The PDK used here is ASAP7 with modified .lib files: the timing, capacitance and power values were changed, while the .lef, .gds and wire RC files are unchanged. All results below are for the modified .lib, and differ from what the original PDK gives.

File: config.mk
export PLATFORM = asap7
export DESIGN_NAME = uart_rx_word_assembler
export DESIGN_NICKNAME = d
export VERILOG_FILES = /design/src/rtl/uart_pkg.sv /design/src/rtl/uart_timeout_ctr.sv /design/src/rtl/uart_rx_word_assembler.sv
export SDC_FILE = /design/constraint.sdc
export NUM_CORES = 1
export LEC_CHECK = 0
export BC_NLDM_LIB_FILES = /design/modified/asap7sc7p5t_AO_RVT_FF_nldm_211120.lib /design/modified/asap7sc7p5t_INVBUF_RVT_FF_nldm_220122.lib /design/modified/asap7sc7p5t_OA_RVT_FF_nldm_211120.lib /design/modified/asap7sc7p5t_SIMPLE_RVT_FF_nldm_211120.lib /design/modified/asap7sc7p5t_SEQ_RVT_FF_nldm_220123.lib
export BUFFER_PORTS_ARGS = -buffer_cell BUFx2_ASAP7_75t_R
export CORE_ASPECT_RATIO = 0.8
export CORE_MARGIN = 1.2
export CORE_UTILIZATION = 55
export CORNER = BC
export DETAILED_ROUTE_END_ITERATION = 10
export HOLD_SLACK_MARGIN = 8.0
export PLACE_DENSITY = 0.88
export SYNTH_ARGS = -nofsm -noshare
export SYNTH_HDL_FRONTEND = slang
export SYNTH_SLANG_ARGS = --single-unit
File: constraint.sdc
# times in ps, capacitances in fF
create_clock -name sys_clk -period 657 [get_ports sys_clk]
set_clock_uncertainty 10 [all_clocks]
set_input_delay 98.55 -clock sys_clk [delete_from_list [all_inputs] [get_ports sys_clk]]
set_output_delay 98.55 -clock sys_clk [all_outputs]
set_load 2 [all_outputs]
File: src/rtl/uart_pkg.sv
// Shared types and constants for the UART receive path.
//   asm_state_t     : word assembler FSM state
//   BYTE_W, OPER_W  : byte width and adder operand width
//   timeout_cycles  : inter-byte timeout (10 bit-times x 5) for a baud select code
package uart_pkg;

  typedef enum logic {IDLE, COLLECT} asm_state_t;

  localparam int unsigned BYTE_W = 8;
  localparam int unsigned OPER_W = 32;

  // sys_clk cycles per bit at 50 MHz for each baud select code.
  function automatic int unsigned timeout_cycles(input logic [1:0] baud_sel);
    int unsigned bit_cycles;
    case (baud_sel)
      2'd0:    bit_cycles = 5208;  // 9600
      2'd1:    bit_cycles = 2604;  // 19200
      2'd2:    bit_cycles = 868;   // 57600
      default: bit_cycles = 434;   // 115200
    endcase
    return bit_cycles * 10 * 5;
  endfunction

endpackage

File: src/rtl/uart_timeout_ctr.sv
// Idle-cycle counter with an expiry pulse.
//   i_clk      : clock, rising edge
//   i_rst_n    : synchronous active-low reset
//   i_clear    : restart the count at zero (wins over i_en)
//   i_en       : count this cycle
//   o_expired  : combinational pulse on the enabled cycle where the count sits at CYCLES-1
module uart_timeout_ctr #(
  parameter int unsigned CYCLES = 16
) (
  input  logic i_clk,
  input  logic i_rst_n,
  input  logic i_clear,
  input  logic i_en,
  output logic o_expired
);

  localparam int unsigned CW = (CYCLES > 1) ? $clog2(CYCLES) : 1;

  logic [CW-1:0] r_count;
  logic          w_at_limit;

  assign w_at_limit = (r_count == CW'(CYCLES - 1));
  assign o_expired  = i_en && !i_clear && w_at_limit;

  always_ff @(posedge i_clk) begin
    if (!i_rst_n) begin
      r_count <= '0;
    end else if (i_clear) begin
      r_count <= '0;
    end else if (i_en) begin
      if (w_at_limit) r_count <= '0;
      else            r_count <= r_count + 1'b1;
    end
  end

endmodule

File: src/rtl/uart_rx_word_assembler.sv
// Packs received UART bytes into one NUM_BYTES-wide word, first byte in the MSBs.
//   sys_clk, rst           : clock and synchronous active-low reset
//   byte_in, byte_valid    : byte stream from the RX byte core
//   flush                  : abort any partial word (output register untouched)
//   word_out, word_valid   : held output word, valid/ready handshake
//   word_ready             : consumer accepts word_out
//   byte_cnt, busy         : partial-word progress
//   frame_err              : pulse, partial word dropped by inter-byte timeout
//   overflow               : pulse, completed word dropped because output still held
module uart_rx_word_assembler
  import uart_pkg::*;
#(
  parameter int unsigned NUM_BYTES      = 8,
  parameter int unsigned TIMEOUT_CYCLES = 2604000
) (
  input  logic                             sys_clk,
  input  logic                             rst,
  input  logic [BYTE_W-1:0]                byte_in,
  input  logic                             byte_valid,
  input  logic                             flush,
  output logic [BYTE_W*NUM_BYTES-1:0]      word_out,
  output logic                             word_valid,
  input  logic                             word_ready,
  output logic [$clog2(NUM_BYTES+1)-1:0]   byte_cnt,
  output logic                             busy,
  output logic                             frame_err,
  output logic                             overflow
);

  localparam int unsigned W     = BYTE_W * NUM_BYTES;
  localparam int unsigned CNT_W = $clog2(NUM_BYTES + 1);

  asm_state_t       r_state;
  // Only the low W-8 bits are kept: the oldest byte is always shifted out
  // by the completing byte, so it never needs storage of its own.
  logic [W-9:0]     r_shift;
  logic [CNT_W-1:0] r_byte_cnt;
  logic [W-1:0]     r_word_out;
  logic             r_word_valid;
  logic             r_frame_err;
  logic             r_overflow;

  logic [W-1:0]     w_word;
  logic             w_last;
  logic             w_tmo_clear;
  logic             w_tmo_en;
  logic             w_expired;

  assign w_word = {r_shift, byte_in};
  assign w_last = (r_byte_cnt == CNT_W'(NUM_BYTES - 1));

  // Count only idle COLLECT cycles; any byte or flush restarts the window.
  assign w_tmo_clear = (r_state != COLLECT) || byte_valid || flush;
  assign w_tmo_en    = !w_tmo_clear;

  uart_timeout_ctr #(
    .CYCLES(TIMEOUT_CYCLES)
  ) u_timeout (
    .i_clk     (sys_clk),
    .i_rst_n   (rst),
    .i_clear   (w_tmo_clear),
    .i_en      (w_tmo_en),
    .o_expired (w_expired)
  );

  always_ff @(posedge sys_clk) begin
    if (!rst) begin
      r_state      <= IDLE;
      r_shift      <= '0;
      r_byte_cnt   <= '0;
      r_word_out   <= '0;
      r_word_valid <= 1'b0;
      r_frame_err  <= 1'b0;
      r_overflow   <= 1'b0;
    end else begin
      r_frame_err <= 1'b0;
      r_overflow  <= 1'b0;

      if (r_word_valid && word_ready) r_word_valid <= 1'b0;

      if (flush) begin
        r_state    <= IDLE;
        r_byte_cnt <= '0;
        r_shift    <= '0;
      end else begin
        case (r_state)
          IDLE: begin
            if (byte_valid) begin
              r_shift    <= w_word[W-9:0];
              r_byte_cnt <= CNT_W'(1);
              r_state    <= COLLECT;
            end
          end
          COLLECT: begin
            if (byte_valid) begin
              r_shift <= w_word[W-9:0];
              if (w_last) begin
                r_state    <= IDLE;
                r_byte_cnt <= '0;
                // Accepting the held word this same edge frees the output.
                if (!r_word_valid || word_ready) begin
                  r_word_out   <= w_word;
                  r_word_valid <= 1'b1;
                end else begin
                  r_overflow <= 1'b1;
                end
              end else begin
                r_byte_cnt <= r_byte_cnt + 1'b1;
              end
            end else if (w_expired) begin
              r_state     <= IDLE;
              r_byte_cnt  <= '0;
              r_shift     <= '0;
              r_frame_err <= 1'b1;
            end
          end
          default: r_state <= IDLE;
        endcase
      end
    end
  end

  assign word_out   = r_word_out;
  assign word_valid = r_word_valid;
  assign byte_cnt   = r_byte_cnt;
  assign busy       = (r_state == COLLECT);
  assign frame_err  = r_frame_err;
  assign overflow   = r_overflow;

endmodule

File: asap7_excerpts/config.mk
# From asap7/config.mk (excerpt)
# A value set with ?= is a default, which the design's own settings replace.
export DONT_USE_CELLS          = *x1p*_ASAP7* *xp*_ASAP7*
export DONT_USE_CELLS          += SDF* ICG*
export IO_PLACER_H             ?= M4
export IO_PLACER_V             ?= M5
export PLACE_DENSITY ?= 0.60
export MIN_ROUTING_LAYER       ?= M2
export MIN_CLK_ROUTING_LAYER   ?= M4
export MAX_ROUTING_LAYER       ?= M7
File: asap7_excerpts/tech.lef
# From asap7/lef/asap7_tech_1x_201209.lef (excerpt)
LAYER M1
  TYPE ROUTING ;
  DIRECTION VERTICAL ;
  PITCH 0.036 ;
  WIDTH 0.018 ;
END M1
LAYER M2
  TYPE ROUTING ;
  DIRECTION HORIZONTAL ;
  WIDTH 0.018 ;
  PITCH 0.045 0.036 ;
END M2
LAYER M3
  TYPE ROUTING ;
  DIRECTION VERTICAL ;
  PITCH 0.036 ;
  WIDTH 0.018 ;
END M3
LAYER M4
  TYPE ROUTING ;
  DIRECTION HORIZONTAL ;
  PITCH 0.048 ;
  WIDTH 0.024 ;
END M4
LAYER M5
  TYPE ROUTING ;
  DIRECTION VERTICAL ;
  PITCH 0.048 ;
  WIDTH 0.024 ;
END M5
LAYER M6
  TYPE ROUTING ;
  DIRECTION HORIZONTAL ;
  PITCH 0.064 ;
  WIDTH 0.032 ;
END M6
LAYER M7
  TYPE ROUTING ;
  DIRECTION VERTICAL ;
  PITCH 0.064 ;
  WIDTH 0.032 ;
  TYPE ROUTING ;
  DIRECTION VERTICAL ;
END M7
# From asap7/lef/asap7sc7p5t_28_R_1x_220121a.lef (excerpt)
SITE asap7sc7p5t
  CLASS CORE ;
  SIZE 0.054 BY 0.270 ;
END asap7sc7p5t
File: asap7_excerpts/setRC.tcl
# From asap7/setRC.tcl (excerpt)
# kohm/um and fF/um, for estimates until the routed wires are extracted.
set_layer_rc -layer M2 -resistance 4.62311E-02 -capacitance 1.84542E-01
set_layer_rc -layer M3 -resistance 3.63251E-02 -capacitance 1.53955E-01
set_layer_rc -layer M4 -resistance 2.03083E-02 -capacitance 1.89434E-01
set_layer_rc -layer M5 -resistance 1.93005E-02 -capacitance 1.71593E-01
set_layer_rc -layer M6 -resistance 1.18619E-02 -capacitance 1.76146E-01
set_layer_rc -layer M7 -resistance 1.25311E-02 -capacitance 1.47030E-01
set_wire_rc -signal -resistance 3.23151E-02 -capacitance 1.73323E-01
set_wire_rc -clock -resistance 5.13971E-02 -capacitance 1.44549E-01
File: asap7_excerpts/modified/cells.lib
/* modified .lib (not the original values) */
/* An excerpt, not the whole library; the values are the modified ones that the flow read. It holds,
   for a selection of cell families, the type with the most instances after synthesis of the first
   run. It also covers part of the worst setup path after layout of the first run. Delay tables are
   given for some arcs of that path, cut to the rows and columns near its slews and loads. Where
   several tables fit an arc's edges, the slowest sets its delay; tables that set no delay on this
   path are left out. The other tables are samples, cut to their first index points. Units and
   nominal conditions, the same in each file, are given once. Everything else is left out. */
/* /design/modified/asap7sc7p5t_AO_RVT_FF_nldm_211120.lib (modified) */
library (asap7sc7p5t_AO_RVT_FF_nldm_211120) {
  delay_model : table_lookup;
  capacitive_load_unit (1,ff);
  leakage_power_unit : "1pW";
  time_unit : "1ps";
  voltage_unit : "1V";
  input_threshold_pct_fall : 50;
  input_threshold_pct_rise : 50;
  nom_voltage : 0.77;
  output_threshold_pct_fall : 50;
  output_threshold_pct_rise : 50;
  slew_lower_threshold_pct_fall : 10;
  slew_lower_threshold_pct_rise : 10;
  slew_upper_threshold_pct_fall : 90;
  slew_upper_threshold_pct_rise : 90;
  lu_table_template (delay_template_7x7_x1) {
    variable_1 : input_net_transition;
    variable_2 : total_output_net_capacitance;
  }
  cell (AO32x1_ASAP7_75t_R) {
    area : 0.11664;
    leakage_power () {
      value : 81.0493;
    }
    pin (Y) {
      direction : output;
      function : "(A1 * A2 * A3) + (B1 * B2)";
      max_capacitance : 46.08;
      timing () {
        related_pin : "A1";
        timing_sense : positive_unate;
        timing_type : combinational;
        cell_rise (delay_template_7x7_x1) {
          index_1 ("5, 10");
          index_2 ("0.72, 1.44, 2.88");
          values ( \
            "15.9628, 18.5103, 22.8499", \
            "17.2517, 19.7936, 24.1408" \
          );
        }
      }
    }
    pin (A1) {
      direction : input;
      capacitance : 0.572611;
      rise_capacitance : 0.567564;
      fall_capacitance : 0.572611;
    }
    pin (A2) {
      direction : input;
      capacitance : 0.483829;
      rise_capacitance : 0.483829;
      fall_capacitance : 0.48038;
    }
    pin (A3) {
      direction : input;
      capacitance : 0.532971;
      rise_capacitance : 0.532971;
      fall_capacitance : 0.529247;
    }
    pin (B1) {
      direction : input;
      capacitance : 0.500486;
      rise_capacitance : 0.499714;
      fall_capacitance : 0.500486;
    }
    pin (B2) {
      direction : input;
      capacitance : 0.456382;
      rise_capacitance : 0.456382;
      fall_capacitance : 0.451094;
    }
  }
}
/* /design/modified/asap7sc7p5t_INVBUF_RVT_FF_nldm_220122.lib (modified) */
library (asap7sc7p5t_INVBUF_RVT_FF_nldm_211120) {
  lu_table_template (delay_template_7x7_x1) {
    variable_1 : input_net_transition;
    variable_2 : total_output_net_capacitance;
  }
  cell (BUFx2_ASAP7_75t_R) {
    area : 0.0729;
    leakage_power () {
      value : 70.4527;
    }
    pin (Y) {
      direction : output;
      function : "A";
      max_capacitance : 92.16;
    }
    pin (A) {
      direction : input;
      capacitance : 0.536649;
      rise_capacitance : 0.536649;
      fall_capacitance : 0.536337;
    }
  }
  cell (BUFx3_ASAP7_75t_R) {
    area : 0.08748;
    pin (Y) {
      direction : output;
      function : "A";
      max_capacitance : 92.16;
      timing () {
        related_pin : "A";
        timing_sense : positive_unate;
        timing_type : combinational;
        cell_fall (delay_template_7x7_x1) {
          index_1 ("20, 40, 80");
          index_2 ("11.52, 23.04, 46.08, 92.16");
          values ( \
            "46.295, 62.462, 94.2991, 157.86", \
            "55.0655, 71.3093, 103.163, 166.655", \
            "67.3146, 83.6833, 115.61, 178.886" \
          );
        }
      }
    }
    pin (A) {
      direction : input;
      capacitance : 0.644967;
      rise_capacitance : 0.64483;
      fall_capacitance : 0.644967;
    }
  }
  cell (INVx1_ASAP7_75t_R) {
    area : 0.04374;
    leakage_power () {
      value : 27.3976;
    }
    pin (Y) {
      direction : output;
      function : "!A";
      max_capacitance : 46.08;
    }
    pin (A) {
      direction : input;
      capacitance : 0.690553;
      rise_capacitance : 0.690515;
      fall_capacitance : 0.690553;
    }
  }
  cell (INVx2_ASAP7_75t_R) {
    area : 0.05832;
    pin (Y) {
      direction : output;
      function : "!A";
      max_capacitance : 92.16;
      timing () {
        related_pin : "A";
        timing_sense : negative_unate;
        timing_type : combinational;
        cell_fall (delay_template_7x7_x1) {
          index_1 ("20, 40");
          index_2 ("23.04, 46.08");
          values ( \
            "45.3586, 80.4409", \
            "53.9262, 88.8574" \
          );
        }
      }
    }
    pin (A) {
      direction : input;
      capacitance : 1.33365;
      rise_capacitance : 1.33268;
      fall_capacitance : 1.33365;
    }
  }
}
/* /design/modified/asap7sc7p5t_OA_RVT_FF_nldm_211120.lib (modified) */
library (asap7sc7p5t_OA_RVT_FF_nldm_211120) {
  lu_table_template (delay_template_7x7_x1) {
    variable_1 : input_net_transition;
    variable_2 : total_output_net_capacitance;
  }
  power_lut_template (power_template_7x7_x1) {
    variable_1 : input_transition_time;
    variable_2 : total_output_net_capacitance;
  }
  cell (OA211x2_ASAP7_75t_R) {
    area : 0.11664;
    leakage_power () {
      value : 70.3168;
    }
    pin (Y) {
      direction : output;
      function : "(A1 * B * C) + (A2 * B * C)";
      max_capacitance : 92.16;
      timing () {
        related_pin : "C";
        timing_sense : positive_unate;
        timing_type : combinational;
        when : "(A1 * A2 * B)";
        cell_fall (delay_template_7x7_x1) {
          index_1 ("80, 160, 320");
          index_2 ("1.44, 2.88");
          values ( \
            "60.8149, 64.5179", \
            "81.6473, 85.7211", \
            "112.758, 117.341" \
          );
        }
      }
      internal_power () {
        related_pin : "C";
        when : "(!A1 * A2 * B)";
        rise_power (power_template_7x7_x1) {
          index_1 ("5, 10");
          index_2 ("1.44, 2.88");
          values ( \
            "0.210428, 0.215929", \
            "0.208476, 0.213791" \
          );
        }
      }
    }
    pin (A1) {
      direction : input;
      capacitance : 0.378816;
      rise_capacitance : 0.375647;
      fall_capacitance : 0.378816;
    }
    pin (A2) {
      direction : input;
      capacitance : 0.399293;
      rise_capacitance : 0.399047;
      fall_capacitance : 0.399293;
    }
    pin (B) {
      direction : input;
      capacitance : 0.305912;
      rise_capacitance : 0.305912;
      fall_capacitance : 0.301204;
    }
    pin (C) {
      direction : input;
      capacitance : 0.313083;
      rise_capacitance : 0.313083;
      fall_capacitance : 0.307399;
    }
  }
}
/* /design/modified/asap7sc7p5t_SIMPLE_RVT_FF_nldm_211120.lib (modified) */
library (asap7sc7p5t_SIMPLE_RVT_FF_nldm_250407) {
  lu_table_template (delay_template_7x7) {
    variable_1 : input_net_transition;
    variable_2 : total_output_net_capacitance;
  }
  power_lut_template (power_template_7x7) {
    variable_1 : input_transition_time;
    variable_2 : total_output_net_capacitance;
  }
  cell (AND2x2_ASAP7_75t_R) {
    area : 0.08748;
    pin (Y) {
      direction : output;
      function : "(A * B)";
      max_capacitance : 92.16;
      timing () {
        related_pin : "A";
        timing_sense : positive_unate;
        timing_type : combinational;
        cell_fall (delay_template_7x7) {
          index_1 ("160, 320");
          index_2 ("2.88, 5.76");
          values ( \
            "80.7534, 88.4518", \
            "109.622, 118.137" \
          );
        }
      }
    }
    pin (A) {
      direction : input;
      capacitance : 0.565527;
      rise_capacitance : 0.565527;
      fall_capacitance : 0.554236;
    }
    pin (B) {
      direction : input;
      capacitance : 0.577011;
      rise_capacitance : 0.576139;
      fall_capacitance : 0.577011;
    }
  }
  cell (AND3x1_ASAP7_75t_R) {
    area : 0.08748;
    cell_leakage_power : 45.7824;
    leakage_power () {
      value : 45.7824;
    }
    pin (Y) {
      direction : output;
      function : "(A * B * C)";
      max_capacitance : 46.08;
    }
    pin (A) {
      direction : input;
      capacitance : 0.653322;
      rise_capacitance : 0.652422;
      fall_capacitance : 0.653322;
    }
    pin (B) {
      direction : input;
      capacitance : 0.612447;
      rise_capacitance : 0.612447;
      fall_capacitance : 0.601276;
    }
    pin (C) {
      direction : input;
      capacitance : 0.645417;
      rise_capacitance : 0.645417;
      fall_capacitance : 0.633478;
    }
  }
  cell (NAND2x1_ASAP7_75t_R) {
    area : 0.08748;
    cell_leakage_power : 44.5439;
    leakage_power () {
      value : 44.5439;
    }
    pin (Y) {
      direction : output;
      function : "(!A) + (!B)";
      max_capacitance : 46.08;
      timing () {
        related_pin : "A";
        timing_sense : negative_unate;
        timing_type : combinational;
        cell_rise (delay_template_7x7) {
          index_1 ("5, 10, 20");
          index_2 ("0.72, 1.44, 2.88");
          values ( \
            "10.5467, 13.2698, 18.563", \
            "12.7758, 15.5152, 20.8444", \
            "16.7202, 19.9796, 25.519" \
          );
        }
      }
    }
    pin (A) {
      direction : input;
      capacitance : 0.960292;
      rise_capacitance : 0.960292;
      fall_capacitance : 0.930326;
    }
    pin (B) {
      direction : input;
      capacitance : 0.961689;
      rise_capacitance : 0.960257;
      fall_capacitance : 0.961689;
    }
  }
  cell (NOR2x1_ASAP7_75t_R) {
    area : 0.08748;
    cell_leakage_power : 28.8999;
    leakage_power () {
      value : 28.8999;
    }
    pin (Y) {
      direction : output;
      function : "(!A * !B)";
      max_capacitance : 46.08;
      timing () {
        related_pin : "A";
        timing_sense : negative_unate;
        timing_type : combinational;
        cell_rise (delay_template_7x7) {
          index_1 ("5, 10, 20");
          index_2 ("0.72, 1.44, 2.88");
          values ( \
            "12.4246, 15.8838, 22.6496", \
            "14.6563, 18.226, 25.0256", \
            "17.5315, 21.7875, 29.343" \
          );
        }
      }
    }
    pin (A) {
      direction : input;
      capacitance : 0.860658;
      rise_capacitance : 0.831673;
      fall_capacitance : 0.860658;
    }
    pin (B) {
      direction : input;
      capacitance : 0.87231;
      rise_capacitance : 0.87231;
      fall_capacitance : 0.870762;
    }
  }
  cell (OR3x1_ASAP7_75t_R) {
    area : 0.08748;
    cell_leakage_power : 46.5963;
    leakage_power () {
      value : 46.5963;
    }
    pin (Y) {
      direction : output;
      function : "(A) + (B) + (C)";
      max_capacitance : 46.08;
      timing () {
        related_pin : "A";
        timing_sense : positive_unate;
        timing_type : combinational;
        cell_rise (delay_template_7x7) {
          index_1 ("5, 10, 20");
          index_2 ("0.72, 1.44");
          values ( \
            "10.0854, 12.1868", \
            "11.5061, 13.6102", \
            "13.4467, 15.5811" \
          );
        }
      }
      internal_power () {
        related_pin : "C";
        rise_power (power_template_7x7) {
          index_1 ("5, 10");
          index_2 ("0.72, 1.44");
          values ( \
            "0.258596, 0.267059", \
            "0.252159, 0.258888" \
          );
        }
      }
    }
    pin (A) {
      direction : input;
      capacitance : 0.581789;
      rise_capacitance : 0.581789;
      fall_capacitance : 0.580696;
    }
    pin (B) {
      direction : input;
      capacitance : 0.545736;
      rise_capacitance : 0.535299;
      fall_capacitance : 0.545736;
    }
    pin (C) {
      direction : input;
      capacitance : 0.575179;
      rise_capacitance : 0.563515;
      fall_capacitance : 0.575179;
    }
  }
  cell (XOR2x2_ASAP7_75t_R) {
    area : 0.16038;
    cell_leakage_power : 135.639;
    leakage_power () {
      value : 135.639;
    }
    pin (Y) {
      direction : output;
      function : "(A * !B) + (!A * B)";
      max_capacitance : 92.16;
      timing () {
        related_pin : "A";
        timing_sense : non_unate;
        timing_type : combinational;
        cell_rise (delay_template_7x7) {
          index_1 ("5, 10");
          index_2 ("1.44, 2.88, 5.76");
          values ( \
            "26.7568, 29.7514, 34.849", \
            "28.4565, 31.4558, 36.5524" \
          );
        }
      }
    }
    pin (A) {
      direction : input;
      capacitance : 0.926118;
      rise_capacitance : 0.854409;
      fall_capacitance : 0.926118;
    }
    pin (B) {
      direction : input;
      capacitance : 1.00602;
      rise_capacitance : 1.00602;
      fall_capacitance : 0.999936;
    }
  }
}
/* /design/modified/asap7sc7p5t_SEQ_RVT_FF_nldm_220123.lib (modified) */
library (asap7sc7p5t_SEQ_RVT_FF_nldm_220123) {
  lu_table_template (delay_template_7x7) {
    variable_1 : input_net_transition;
    variable_2 : total_output_net_capacitance;
  }
  power_lut_template (passive_power_template_7x1) {
    variable_1 : input_transition_time;
  }
  cell (DFFHQNx1_ASAP7_75t_R) {
    area : 0.2916;
    leakage_power () {
      value : 165.768;
    }
    pin (QN) {
      direction : output;
      function : "IQN";
      max_capacitance : 46.08;
      timing () {
        related_pin : "CLK";
        timing_sense : non_unate;
        timing_type : rising_edge;
        cell_rise (delay_template_7x7) {
          index_1 ("5, 10");
          index_2 ("0.72, 1.44, 2.88");
          values ( \
            "38.143, 41.9074, 48.0622", \
            "39.9204, 43.6398, 49.8016" \
          );
        }
      }
    }
    pin (CLK) {
      direction : input;
      capacitance : 0.469809;
      rise_capacitance : 0.465704;
      fall_capacitance : 0.469809;
      internal_power () {
        when : "(!D * !QN)";
        fall_power (passive_power_template_7x1) {
          index_1 ("5, 10, 20");
          values ( \
            "0.481759, 0.47787, 0.474409" \
          );
        }
      }
    }
    pin (D) {
      direction : input;
      capacitance : 0.559215;
      rise_capacitance : 0.559215;
      fall_capacitance : 0.55733;
    }
    ff (IQN,IQNN) {
      clocked_on : "CLK";
      next_state : "!D";
    }
  }
}
Results with the modified .lib:
=== Yosys cells after proc, flatten, opt, wreduce, memory -nomap -nowiden ===
Index checks and enable logic that the tools add are counted.

* $add $sub $neg: 2
* Eq/ne operators: 4
* Mux-type cells: 22
* Bitwise logic cells: 5
* Reduce and logical (&&, ||, !) cells: 13

{| class="wikitable"
|+ Operators with widths
! operator !! count
|-
| 56-bit two-way mux || 3
|-
| 56-bit case mux with 2 select lines || 1
|-
| 22-bit by 1-bit adder with 22-bit output, second input constant || 1
|-
| 22-bit == test, second input constant || 1
|-
| 4-bit two-way mux || 4
|-
| 1-bit two-way mux || 12
|-
| 4-bit case mux with 2 select lines || 1
|-
| 1-bit NOT || 5
|-
| 5-bit AND reduction || 1
|-
| 5-bit OR reduction || 1
|-
| 4-bit by 1-bit adder with 4-bit output, second input constant || 1
|-
| 4-bit by 3-bit == test with 1-bit output, second input constant || 1
|-
| 4-bit OR reduction || 1
|-
| 1-bit logical OR || 3
|-
| 3-bit by 2-bit != test with 1-bit output, second input constant || 1
|-
| 3-bit OR reduction || 1
|-
| 1-bit logical AND || 2
|-
| 1-bit zero test || 2
|-
| 2-bit != test, second input constant || 1
|-
| 1-bit case mux with 2 select lines || 1
|-
| 2-bit AND reduction || 1
|-
| 2-bit OR reduction || 1
|}

* Register bits after elaboration: 150
* Input port bits: 13
* Output and inout port bits: 72
* Word-level logic and storage cells: 54

=== Longest topological paths before layout ===
Gate-level depths: netlist of the first run.

* Depth in word-level cells: 8
* Gate-level depth with buffers: 8
* Depth with buffers taken out: 4

=== By module ===
From an unflattened synthesis of the first run, not the netlist that was laid out.

* Cells, all modules: 747
* Area, all modules: 100.106 um2

{| class="wikitable"
|+ Modules (own cells, without submodules)
! module !! times used !! cells each !! area each (um2) !! sequential area each (um2)
|-
| uart_rx_word_assembler || 1 || 634 || 83.660 || 37.325
|-
| uart_timeout_ctr || 1 || 113 || 16.446 || 6.415
|}

=== Worst setup path after synthesis of the first run ===
Ideal clock, no wire load.

* Path type: input to register
* From: input port byte_valid
* To: register r_word_out[60] (netlist: word_out[60])
* Setup time: 17.3 ps
* Arrival time: 306.6 ps
* Required time: 629.7 ps
* Setup slack: 323.1 ps
* Cell stages on the path: 7
* Path buffers: 3
* Cells stage by stage: BUFx6f INVx3 OR5x1 NOR2x1 BUFx2 OA211x2 BUFx2

* Word-level cells in the longest chain between the ends: 1

{| class="wikitable"
|+ Ends and longest elaborated chain
! item !! RTL line !! source
|-
| start, declared || uart_rx_word_assembler.sv:19 || <nowiki>input logic byte_valid,</nowiki>
|-
| 5-bit AND reduction (no line) || -- ||
|-
| end signal, assigned || uart_rx_word_assembler.sv:102 || <nowiki>r_word_out <= w_word;</nowiki>
|-
| end, declared || uart_rx_word_assembler.sv:38 || <nowiki>logic [W-1:0] r_word_out;</nowiki>
|}

No other way between the ends.
A chain may end at the register's enable or synchronous reset.

=== Worst setup path in the final report of the first run ===
* From: input port flush
* To: register r_byte_cnt[0] (netlist: byte_cnt[0])

* Word-level cells in the longest chain between the ends: 5
* Elaborated cells between the ends (all ways): 6
* Those cells by class: 1 x eq/ne; 5 x reduce/logical

{| class="wikitable"
|+ Ends and longest elaborated chain
! item !! RTL line !! source
|-
| start, declared || uart_rx_word_assembler.sv:20 || <nowiki>input logic flush,</nowiki>
|-
| 1-bit logical OR || uart_rx_word_assembler.sv:53 || <nowiki>assign w_tmo_clear = (r_state != COLLECT) || byte_valid || flush;</nowiki>
|-
| 1-bit zero test || uart_timeout_ctr.sv:23, uart_rx_word_assembler.sv:54 ||
|-
| 1-bit logical AND || uart_timeout_ctr.sv:23 || <nowiki>assign o_expired = i_en && !i_clear && w_at_limit;</nowiki>
|-
| 3-bit by 2-bit != test with 1-bit output (no line) || -- ||
|-
| 2-bit AND reduction (no line) || -- ||
|-
| end signal, assigned || uart_rx_word_assembler.sv:108 || <nowiki>r_byte_cnt <= r_byte_cnt + 1'b1;</nowiki>
|-
| end, declared || uart_rx_word_assembler.sv:37 || <nowiki>logic [CNT_W-1:0] r_byte_cnt;</nowiki>
|}

Parallel ways exist; a longest one is shown, timed or not.

=== Cells and area after synthesis of the first run, for the excerpt's cell types ===
{| class="wikitable"
|+ Instances and area
! cell type !! count !! area of all instances (um2)
|-
| DFFHQNx1 || 150 || 43.740
|-
| INVx1 || 132 || 5.774
|-
| OR3x1 || 76 || 6.648
|-
| OA211x2 || 75 || 8.748
|-
| AND3x1 || 70 || 6.124
|-
| BUFx2 || 69 || 5.030
|-
| AO32x1 || 56 || 6.532
|-
| BUFx3 || 53 || 4.636
|-
| NAND2x1 || 9 || 0.787
|-
| AND2x2 || 6 || 0.525
|-
| NOR2x1 || 4 || 0.350
|-
| XOR2x2 || 2 || 0.321
|-
| other types (11) || 60 || 6.940
|-
| all cells || 762 || 96.155
|}

=== Slew, load and delay along the final worst setup path of the first run ===
Extracted parasitics: loads include the wires, and delays are computed at the effective capacitance, not at the whole load.

* Path type: input to register
* Arrival at the input port: 98.6 ps

{| class="wikitable"
|+ Arcs
! cell type !! timing arc !! transitions !! input wire delay (ps) !! input transition (ps) !! fanout !! output load (fF) !! cell delay (ps) !! output arrival (ps)
|-
| BUFx2 || A to Y || rise to rise || 0.0 || 0.1 || 3 || 3.10 || 24.6 || 123.1
|-
| INVx2 || A to Y || rise to fall || 0.8 || 22.5 || 58 || 44.09 || 71.5 || 195.5
|-
| AND2x2 || A to Y || fall to fall || 1.2 || 162.5 || 6 || 3.61 || 83.1 || 279.7
|-
| BUFx3 || A to Y || fall to fall || 0.2 || 29.2 || 58 || 39.83 || 73.6 || 353.6
|-
| OA211x2 || C to Y || fall to fall || 19.4 || 151.5 || 1 || 0.64 || 77.2 || 450.2
|}

* Arrival time: 450.3 ps
* Required time: 750.7 ps
* Setup slack: 300.4 ps

Results with the modified .lib:
==> Flow_metrics.wiki, run 1 <==
{| class="wikitable"
! Metric !! Value
|-
| Main flop type after synthesis || DFFHQNx1_ASAP7_75t_R
|-
| Synth warn || 1
|-
| Starting Density || between 50% and 60%
|-
| Total negative slack for setup checks || 0 ps
|-
| DR pass1 iterations || 4
|-
| Post-route worst setup slack || 300 ps
|-
| Shortest period the worst path allows || roughly 360 ps
|-
| Worst Max-Slew Pin Slew || 217 ps
|-
| Busiest layer in global routing || M2
|-
| Critical Path Source Type || primary input
|-
| CP max FO || 58
|-
| RSZ-0062 raised after global routing || no
|-
| Proportion of netlist area held by the largest area contributor || between 40% and 50%
|-
| Ys async rst share || 0%
|-
| Clk slew on worst S/H paths || approximately 21 ps
|-
| Cell taking the most area after synthesis || DFFHQNx1_ASAP7_75t_R
|-
| Syn_area_per_cell || 0.126 um^2
|-
| Worst hold margin || 19.8 ps
|-
| IR drop worst, VDD || 2290 uV
|-
| Total number of clock tree sinks || 150
|-
| Placer congestion estimate || 0.533
|-
| Number of clock buffers inserted by TritonCTS || 17
|-
| Gate count after technology mapping || 762
|-
| Cell total after placement || around 800
|-
| Ratio of routed vias to standard cells || 7.65
|-
| M2 GRT Util || between 10% and 20%
|-
| Synthesis-stage register bit count || 150
|-
| Routed wirelength normalized by instance count || just over 2 um
|-
| Post-CTS Setup Repair Bufs || 0
|-
| LEAKAGE || 57.1 nW
|-
| Outcome || finished, final reports clean
|-
| Placed Area || 93.7 um^2
|-
| Synthesized netlist net count || 775
|-
| Post-layout nets || 755
|-
| Dominant cell by count in the synthesized netlist || DFFHQNx1_ASAP7_75t_R
|-
| Y dimension of the die || 14.2 um
|-
| Count of nets left with antenna violations after detail routing || 0
|-
| Final hold viol count || 0
|-
| Endpoint type of the worst setup path || flop
|-
| Vias after detailed routing || approximately 6400
|-
| Width of the die || 17.2 um
|-
| Sequential area share after synthesis || 45.5%
|-
| Final instance count without filler cells || 841
|-
| I/O pin cnt || between 80 and 90
|-
| Floorplan die area || 244 um^2
|-
| Final count of negative-setup-slack endpoints || 0
|-
| Number of buffer cells added on primary ports || between 80 and 90
|-
| Arrival time reported for the critical path endpoint || between 400 and 500 ps
|-
| Fraction of the core area covered by cells at the end of the flow || 58.4%
|-
| Core footprint || 171 um^2
|-
| Maximum buffer depth of the clock tree || 2
|-
| Ratio of cells with drive above 1 in the final layout || 30.6%
|-
| Cell Rows || 43
|-
| Overall Power || 520 uW
|-
| Required time of the critical path || 751 ps
|-
| H-tree depth || 4
|-
| Unique masters post-synth || 23
|-
| Cell area after synthesis || 96.2 um^2
|-
| First-pass GRT wire length || 2.68 mm
|-
| Worst setup path class || in -> reg
|-
| Clock tree from TritonCTS || done
|-
| Detailed-placement wirelength estimate || between 1 and 1.5 mm
|-
| GRT M4 Usage || 3.06%
|-
| Vias in the first global route || 5524
|-
| Top area cells in the synthesized netlist || DFFHQNx1_ASAP7_75t_R, OA211x2_ASAP7_75t_R, OR3x1_ASAP7_75t_R
|-
| Ratio of total power to cell area || ~5200 nW/um^2
|-
| Antenna Cells || 0
|-
| Clock latency of the later-clocked register in the worst-skew pair || 115 ps
|-
| Pin count of the biggest net entering global routing || 67
|-
| Detailed-route DRC error count || 0
|-
| Final wirelength || 1.70 mm
|-
| Max Cap Viol || 0
|-
| Root cell of the clock tree || BUFx4_ASAP7_75t_R
|-
| Signed area change from the synthesized netlist to the final layout || 3.50%
|-
| Initial drt markers || 286
|-
| Aggregate global routing overflow || 0
|-
| M3 Resource Use GR || 15.6%
|-
| Global-route total usage across every layer || under 10%
|-
| List of most frequent post-synthesis cells || DFFHQNx1_ASAP7_75t_R, INVx1_ASAP7_75t_R, OR3x1_ASAP7_75t_R, OA211x2_ASAP7_75t_R, AND3x1_ASAP7_75t_R
|-
| Total count of max-transition violations in the final report || 0
|-
| Worst-case setup slack after placement || 194 ps
|-
| Worst slew margin relative to its limit || 32.3%
|-
| Maximum clock frequency || 2800 MHz
|-
| Summed area of non-filler cells in the final layout || ~100 um^2
|-
| Class of the tightest hold or removal check || in -> reg
|-
| Final period utilization || 54.3%
|}
## timing repair
| action | in CTS | in global routing |
|---|---|---|
| hold buffers | 8 | 0 |
| resized for setup | 0 | 0 |
| hold endpoints to repair | 8 | 0 |
| endpoints found under the setup margin | 0 | 0 |
## metal layers
metal | wire [um] | part of all wire [%] | vias up
M2 | 655 | 39 | 3428
M6 | 0 | 0 | 0
M7 | 0 | 0 | -
M3 | 801 | 47 | 436
M5 | 47 | 2.8 | 0
M1 | - | - | 2509
M4 | 190 | 11 | 58
## path summary, 6_finish.rpt
check	startpoint	to	slack (ps)	depth (start not counted)
setup reg to reg	byte_cnt[0]$_SDFFE_PP0P_	overflow$_SDFF_PP0_	332	5
hold reg to reg	r_shift[15]$_SDFFE_PP0P_	r_shift[23]$_SDFFE_PP0P_	39	2
hold / removal	byte_in[2]	r_shift[2]$_SDFFE_PP0P_	20	3
setup / recovery	flush	byte_cnt[0]$_SDFFE_PP0P_	300	5
## critical path, cell delays in order
cell	delay [ps]
BUFx2_ASAP7_75t_R	25
INVx2_ASAP7_75t_R	72
AND2x2_ASAP7_75t_R	83
BUFx3_ASAP7_75t_R	74
OA211x2_ASAP7_75t_R	77
## power by group
| group | total (mW) | internal, mW | switching [mW] |
|---|---|---|---|
| logic | 0.0182 | 0.00370 | 0.0145 |
| clock network | 0.275 | 0.143 | 0.131 |
| registers | 0.227 | 0.226 | 0.000613 |
| total | 0.520 | 0.373 | 0.147 |
## layout by cell type, fill, tap and decap left out
master                instances
DFFHQNx1_ASAP7_75t_R        150
INVx1_ASAP7_75t_R           131
BUFx2_ASAP7_75t_R            92
OR3x1_ASAP7_75t_R            76
OA211x2_ASAP7_75t_R          75
AND3x1_ASAP7_75t_R           70
AO32x1_ASAP7_75t_R           56
BUFx10_ASAP7_75t_R           16
OAI21x1_ASAP7_75t_R          12
NAND2x1_ASAP7_75t_R           9
OR2x2_ASAP7_75t_R             8
OR5x1_ASAP7_75t_R             6
AND2x2_ASAP7_75t_R            6
OR4x1_ASAP7_75t_R             6
OA21x2_ASAP7_75t_R            6
BUFx3_ASAP7_75t_R             6
INVx3_ASAP7_75t_R             5
INVx2_ASAP7_75t_R             5
AND4x1_ASAP7_75t_R            3
BUFx16f_ASAP7_75t_R           3
NOR2x2_ASAP7_75t_R            2
NOR2x1_ASAP7_75t_R            2
XOR2x2_ASAP7_75t_R            2
AO21x1_ASAP7_75t_R            2
INVx4_ASAP7_75t_R             2
NOR3x1_ASAP7_75t_R            1
XNOR2x2_ASAP7_75t_R           1
BUFx4_ASAP7_75t_R             1
BUFx8_ASAP7_75t_R             1
## kinds of logic (layout without fill, tap and decap cells)
group	count (synthesis)	in the layout	share of synthesized area, %
buffers and inverters	269	262	18.3
AOI/OAI and AO/OA	151	151	18.2
DFF	150	150	45.5
xor gates and xnor gates	3	3	0.500
and+or+nand+nor	189	189	17.6
## sequential cells by signal, indices dropped and copies added, names as in the netlist
| register | cells |
|---|---|
| busy | 1 |
| byte_cnt | 4 |
| frame_err | 1 |
| overflow | 1 |
| r_shift | 56 |
| u_timeout.r_count | 22 |
| word_out | 64 |
| word_valid | 1 |
## cell type report
class	count	area (um^2)
fillers	805	71.0
flip-flops and latches	150	43.7
multi-input cells	343	35.0
repair buffers	97	7.16
inverters	133	5.86
clock buffers	22	4.58
well taps	86	2.51
clock inverters	10	0.700
Note: power is estimated with default switching activity, not from simulation.
==> run 2: changes to the inputs <==
Settings changed: ABC_AREA set to 1, CORE_UTILIZATION 55 to 54, PLACE_DENSITY 0.88 to 0.89.
Clock period 657 ps to 305 ps, I/O delays scaled along.
Results with the modified .lib:
==> Flow_metrics.wiki, run 2 <==
{| class="wikitable"
! Metric !! Value
|-
| Pin count of the biggest net entering global routing || 65
|-
| Count of fill cells added during filler insertion || around 990
|-
| Cell taking the most area after synthesis || DFFHQNx1_ASAP7_75t_R
|-
| Dominant cell by count in the synthesized netlist || INVx1_ASAP7_75t_R
|-
| Depth of the worst register-to-register path || 9
|-
| Sequential area share after synthesis || between 30% and 40%
|-
| Clk slew on worst S/H paths || 23 ps
|-
| Final period utilization || 99.3%
|-
| Post-synthesis share of cell area spent on xor and xnor gates || roughly 1.2%
|-
| Arrival time reported for the critical path endpoint || ~390 ps
|-
| Y dimension of the die || 15.6 um
|-
| Capturing point of the worst reg2reg path || word_out[36]$_SDFFE_PN0P_
|-
| Total number of clock tree sinks || 150
|-
| Initial drt markers || roughly 280
|-
| Ratio of total power to cell area || 9120 nW/um^2
|-
| I/O pin cnt || 85
|-
| Global-route total usage across every layer || 9.40%
|-
| LEAKAGE || between 70 and 80 nW
|-
| DR pass1 iterations || 6
|-
| Core footprint || around 210 um^2
|-
| Cell area after synthesis || 118 um^2
|-
| Gate count after technology mapping || ~940
|-
| Placed Area || 124 um^2
|-
| First-pass GRT wire length || ~3.7 mm
|-
| Detailed-placement wirelength estimate || roughly 1.5 mm
|-
| Number of buffer and inverter stages on the critical path || 4
|-
| Vias in the first global route || about 7700
|-
| Category of cells accounting for the largest share of critical-path delay || buffers and inverters
|-
| Final count of negative-setup-slack endpoints || 0
|-
| Basic-gate share of the synthesized area counting and, or, nand and nor cells || 19.9%
|-
| Summed area of non-filler cells in the final layout || 133 um^2
|-
| Clock tree from TritonCTS || done
|-
| Outcome || finished, final reports clean
|-
| Required time of the critical path || 396 ps
|-
| Routed wirelength normalized by instance count || 2.00 um
|-
| Shortest period the worst path allows || 303 ps
|-
| Most used cells in the layout excluding fill and tap cells || INVx1_ASAP7_75t_R, DFFHQNx1_ASAP7_75t_R, AOI21x1_ASAP7_75t_R, BUFx2_ASAP7_75t_R, AO21x1_ASAP7_75t_R
|-
| Number of clock buffers inserted by TritonCTS || 17
|-
| Synthesis-stage register bit count || 150
|-
| Main combinational cell family by area after synthesis || compound AO/OA/AOI/OAI gates
|-
| Worst slew margin relative to its limit || 29.2%
|-
| Relative contribution of sequential cells to total power || about two fifths
|-
| Floorplan die area || 296 um^2
|-
| Endpoint type of the worst setup path || flop
|-
| Hold Crit Start || byte_in[5]
|-
| Unique masters post-synth || 28
|-
| Fraction of power spent switching nets || 30.1%
|-
| Final wirelength || roughly 2.3 mm
|-
| Class of the tightest hold or removal check || in -> reg
|-
| Synthesized netlist net count || 955
|-
| Final hold viol count || 0
|-
| Area share of fa/ha/maj cells after synthesis || 0%
|-
| R2r startpoint || busy$_SDFF_PP0_
|-
| IR drop worst, VDD || 6310 uV
|-
| Detailed-route DRC error count || 0
|-
| Post-layout nets || between 1000 and 1500
|-
| H-tree depth || 4
|-
| RSZ-0062 raised after global routing || yes
|-
| R2R Setup Slk || 2 ps
|-
| Logic pwr share || 6.2%
|-
| Worst setup path class || reg -> reg
|-
| Switching power summed over all nets || around 360 uW
|-
| Ratio of routed vias to standard cells || 7.34
|-
| Clock latency of the later-clocked register in the worst-skew pair || 116 ps
|-
| Antenna Cells || 0
|-
| Number of buffer cells added on primary ports || 84
|-
| Post-synthesis compound-gate area fraction || between 20% and 30%
|-
| Syn_area_per_cell || between 0.1 and 0.15 um^2
|-
| Synth warn || 1
|-
| Most common cell after layout, fill and taps aside || INVx1_ASAP7_75t_R
|-
| Proportion of netlist area held by the largest area contributor || between 30% and 40%
|-
| Cell internal power dissipation || 847 uW
|-
| Critical Path Source Type || flop
|-
| Master of the slowest instance on the critical path || DFFHQNx2_ASAP7_75t_R
|-
| Vias after detailed routing || about 8400
|-
| Cell Rows || 48
|-
| Max Cap Viol || 0
|-
| Worst Max-Slew Pin Slew || 227 ps
|-
| Placer congestion estimate || 0.551
|-
| Maximum clock frequency || 3300 MHz
|-
| Signed area change from the synthesized netlist to the final layout || 12.4%
|-
| Maximum buffer depth of the clock tree || 2
|-
| Hold-critical path endpoint || r_shift[5]$_SDFFE_PP0P_
|-
| Ys async rst share || 0%
|-
| Critical Path Max Stage Delay || 61 ps
|-
| Top area cells in the synthesized netlist || DFFHQNx1_ASAP7_75t_R, AOI21x1_ASAP7_75t_R, AO21x1_ASAP7_75t_R
|-
| Width of the die || 18.9 um
|-
| CP cell instances || NOR2x1 -> INVx1 -> NOR2x1 -> INVx2 -> NOR2x1 -> INVx2 -> BUFx10 -> OAI21x1 -> AOI21x1
|-
| Part of the total power dissipated in the clock network || 53.4%
|-
| Total count of max-transition violations in the final report || 0
|-
| Hold Path Stages || 7
|-
| Worst hold margin || 12.5 ps
|-
| Main flop type after synthesis || DFFHQNx1_ASAP7_75t_R
|-
| Starting Density || 55.4%
|-
| Max reg flops || 64
|-
| List of most frequent post-synthesis cells || INVx1_ASAP7_75t_R, DFFHQNx1_ASAP7_75t_R, AOI21x1_ASAP7_75t_R, AO21x1_ASAP7_75t_R, OR4x1_ASAP7_75t_R
|-
| Aggregate global routing overflow || 0
|-
| Ratio of cells with drive above 1 in the final layout || 21.4%
|-
| Root cell of the clock tree || BUFx4_ASAP7_75t_R
|-
| Count of nets left with antenna violations after detail routing || 0
|-
| Cell with the most instances on the worst path || NOR2x1_ASAP7_75t_R
|-
| CP max FO || 32
|}
run 2: cell types whose count changed in the layout (fill, tap and decap cells not counted), moves of 14 or more:
cell	delta
INVx1_ASAP7_75t_R	+25
BUFx2_ASAP7_75t_R	+26
OA211x2_ASAP7_75t_R	-75
OAI21x1_ASAP7_75t_R	+60
BUFx3_ASAP7_75t_R	+14
OR4x1_ASAP7_75t_R	+71
AO32x1_ASAP7_75t_R	-56
AND3x1_ASAP7_75t_R	-67
OR3x1_ASAP7_75t_R	-69
AO21x1_ASAP7_75t_R	+113
AOI21x1_ASAP7_75t_R	+133
NAND3x1_ASAP7_75t_R	+59
NOR2x1_ASAP7_75t_R	+19
BUFx6f_ASAP7_75t_R	+17
run 2: area by class of cell:
class	count	area (um^2)	area share, %
multi-input combinational	542	60.2	45.3
sequential	150	43.8	32.9
timing repair buffer	157	13.2	9.90
inverter	162	7.26	5.46
clock buffer	23	5.00	3.76
tap	96	2.80	2.11
clock inverter	9	0.773	0.581
run 2: logic make-up after synthesis:
kind of cell              Yosys count
AOI/OAI and AO/OA                 329
xor gates and xnor gates            9
buffers and inverters             250
DFF                               150
and+or+nand+nor                   204
run 2: worst max-delay path by stage:
stage	start	to	slack, ps	cells after the start
6_report	busy$_SDFF_PP0_	word_out[36]$_SDFFE_PN0P_	2	9
2_1_floorplan	u_timeout.r_count[0]$_SDFF_PP0_	r_shift[0]$_SDFFE_PP0P_	29	9
3_3_place_gp	flush	word_out[33]$_SDFFE_PN0P_	21	10
4_1_cts	busy$_SDFF_PP0_	busy	0.9	3
3_5_place_dp	flush	word_out[36]$_SDFFE_PN0P_	13	10
5_1_grt	busy$_SDFF_PP0_	word_out[36]$_SDFFE_PN0P_	-3	9
run 2: timing repair:
item	CTS	global route
hold buffers	35	0
pin swaps	0	5
gates resized for setup	4	3
setup buffers	2	1
endpoints found under the setup margin	1	54
hold endpoints to repair	29	0
run 2: power by group through the flow:
stage          combinational, mW  clock [mW]  sequential (mW)
3_3_place_gp              0.0668           0            0.509
2_1_floorplan             0.0589           0            0.509
4_1_cts                   0.0746       0.647            0.489
6_report                  0.0752       0.647            0.489
5_1_grt                   0.0784       0.672            0.490
3_5_place_dp              0.0672           0            0.509
run 2: tightest hold or removal path, stage by stage:
cell                 delay, ps
BUFx2_ASAP7_75t_R           19
BUFx2_ASAP7_75t_R           23
BUFx2_ASAP7_75t_R           23
INVx1_ASAP7_75t_R           11
AO21x1_ASAP7_75t_R          12
AO21x1_ASAP7_75t_R          11
AOI21x1_ASAP7_75t_R          7
run 2: routing by layer:
layer  up-vias  part of all wire, %  track usage (%)  wire length [um]
M3         440                   49             18.5              1120
M2        4534                   40             22.2               900
M7           -                    0                0                 0
M6           0                    0                0                 0
M5           0                  1.6             1.72                37
M4          56                  9.2             3.29               210
M1        3331                    -                -                 -
run 2: stage by stage:
| step | setup TNS, ps | std cells | worst slack [ps] | utilization [%] | power (mW) |
|---|---|---|---|---|---|
| floorplan | 0 | 942 | 28.6 | - | 0.568 |
| global placement | 0 | 1071 | 20.8 | 58.3 | 0.576 |
| detailed placement | 0 | 1071 | 13.4 | 58.3 | 0.576 |
| CTS | 0 | 1139 | 0.879 | 62.2 | 1.21 |
| global route | -57.5 | 1139 | -3.29 | 62.3 | 1.24 |
| finish | 0 | 1139 | 2.11 | 62.3 | 1.21 |
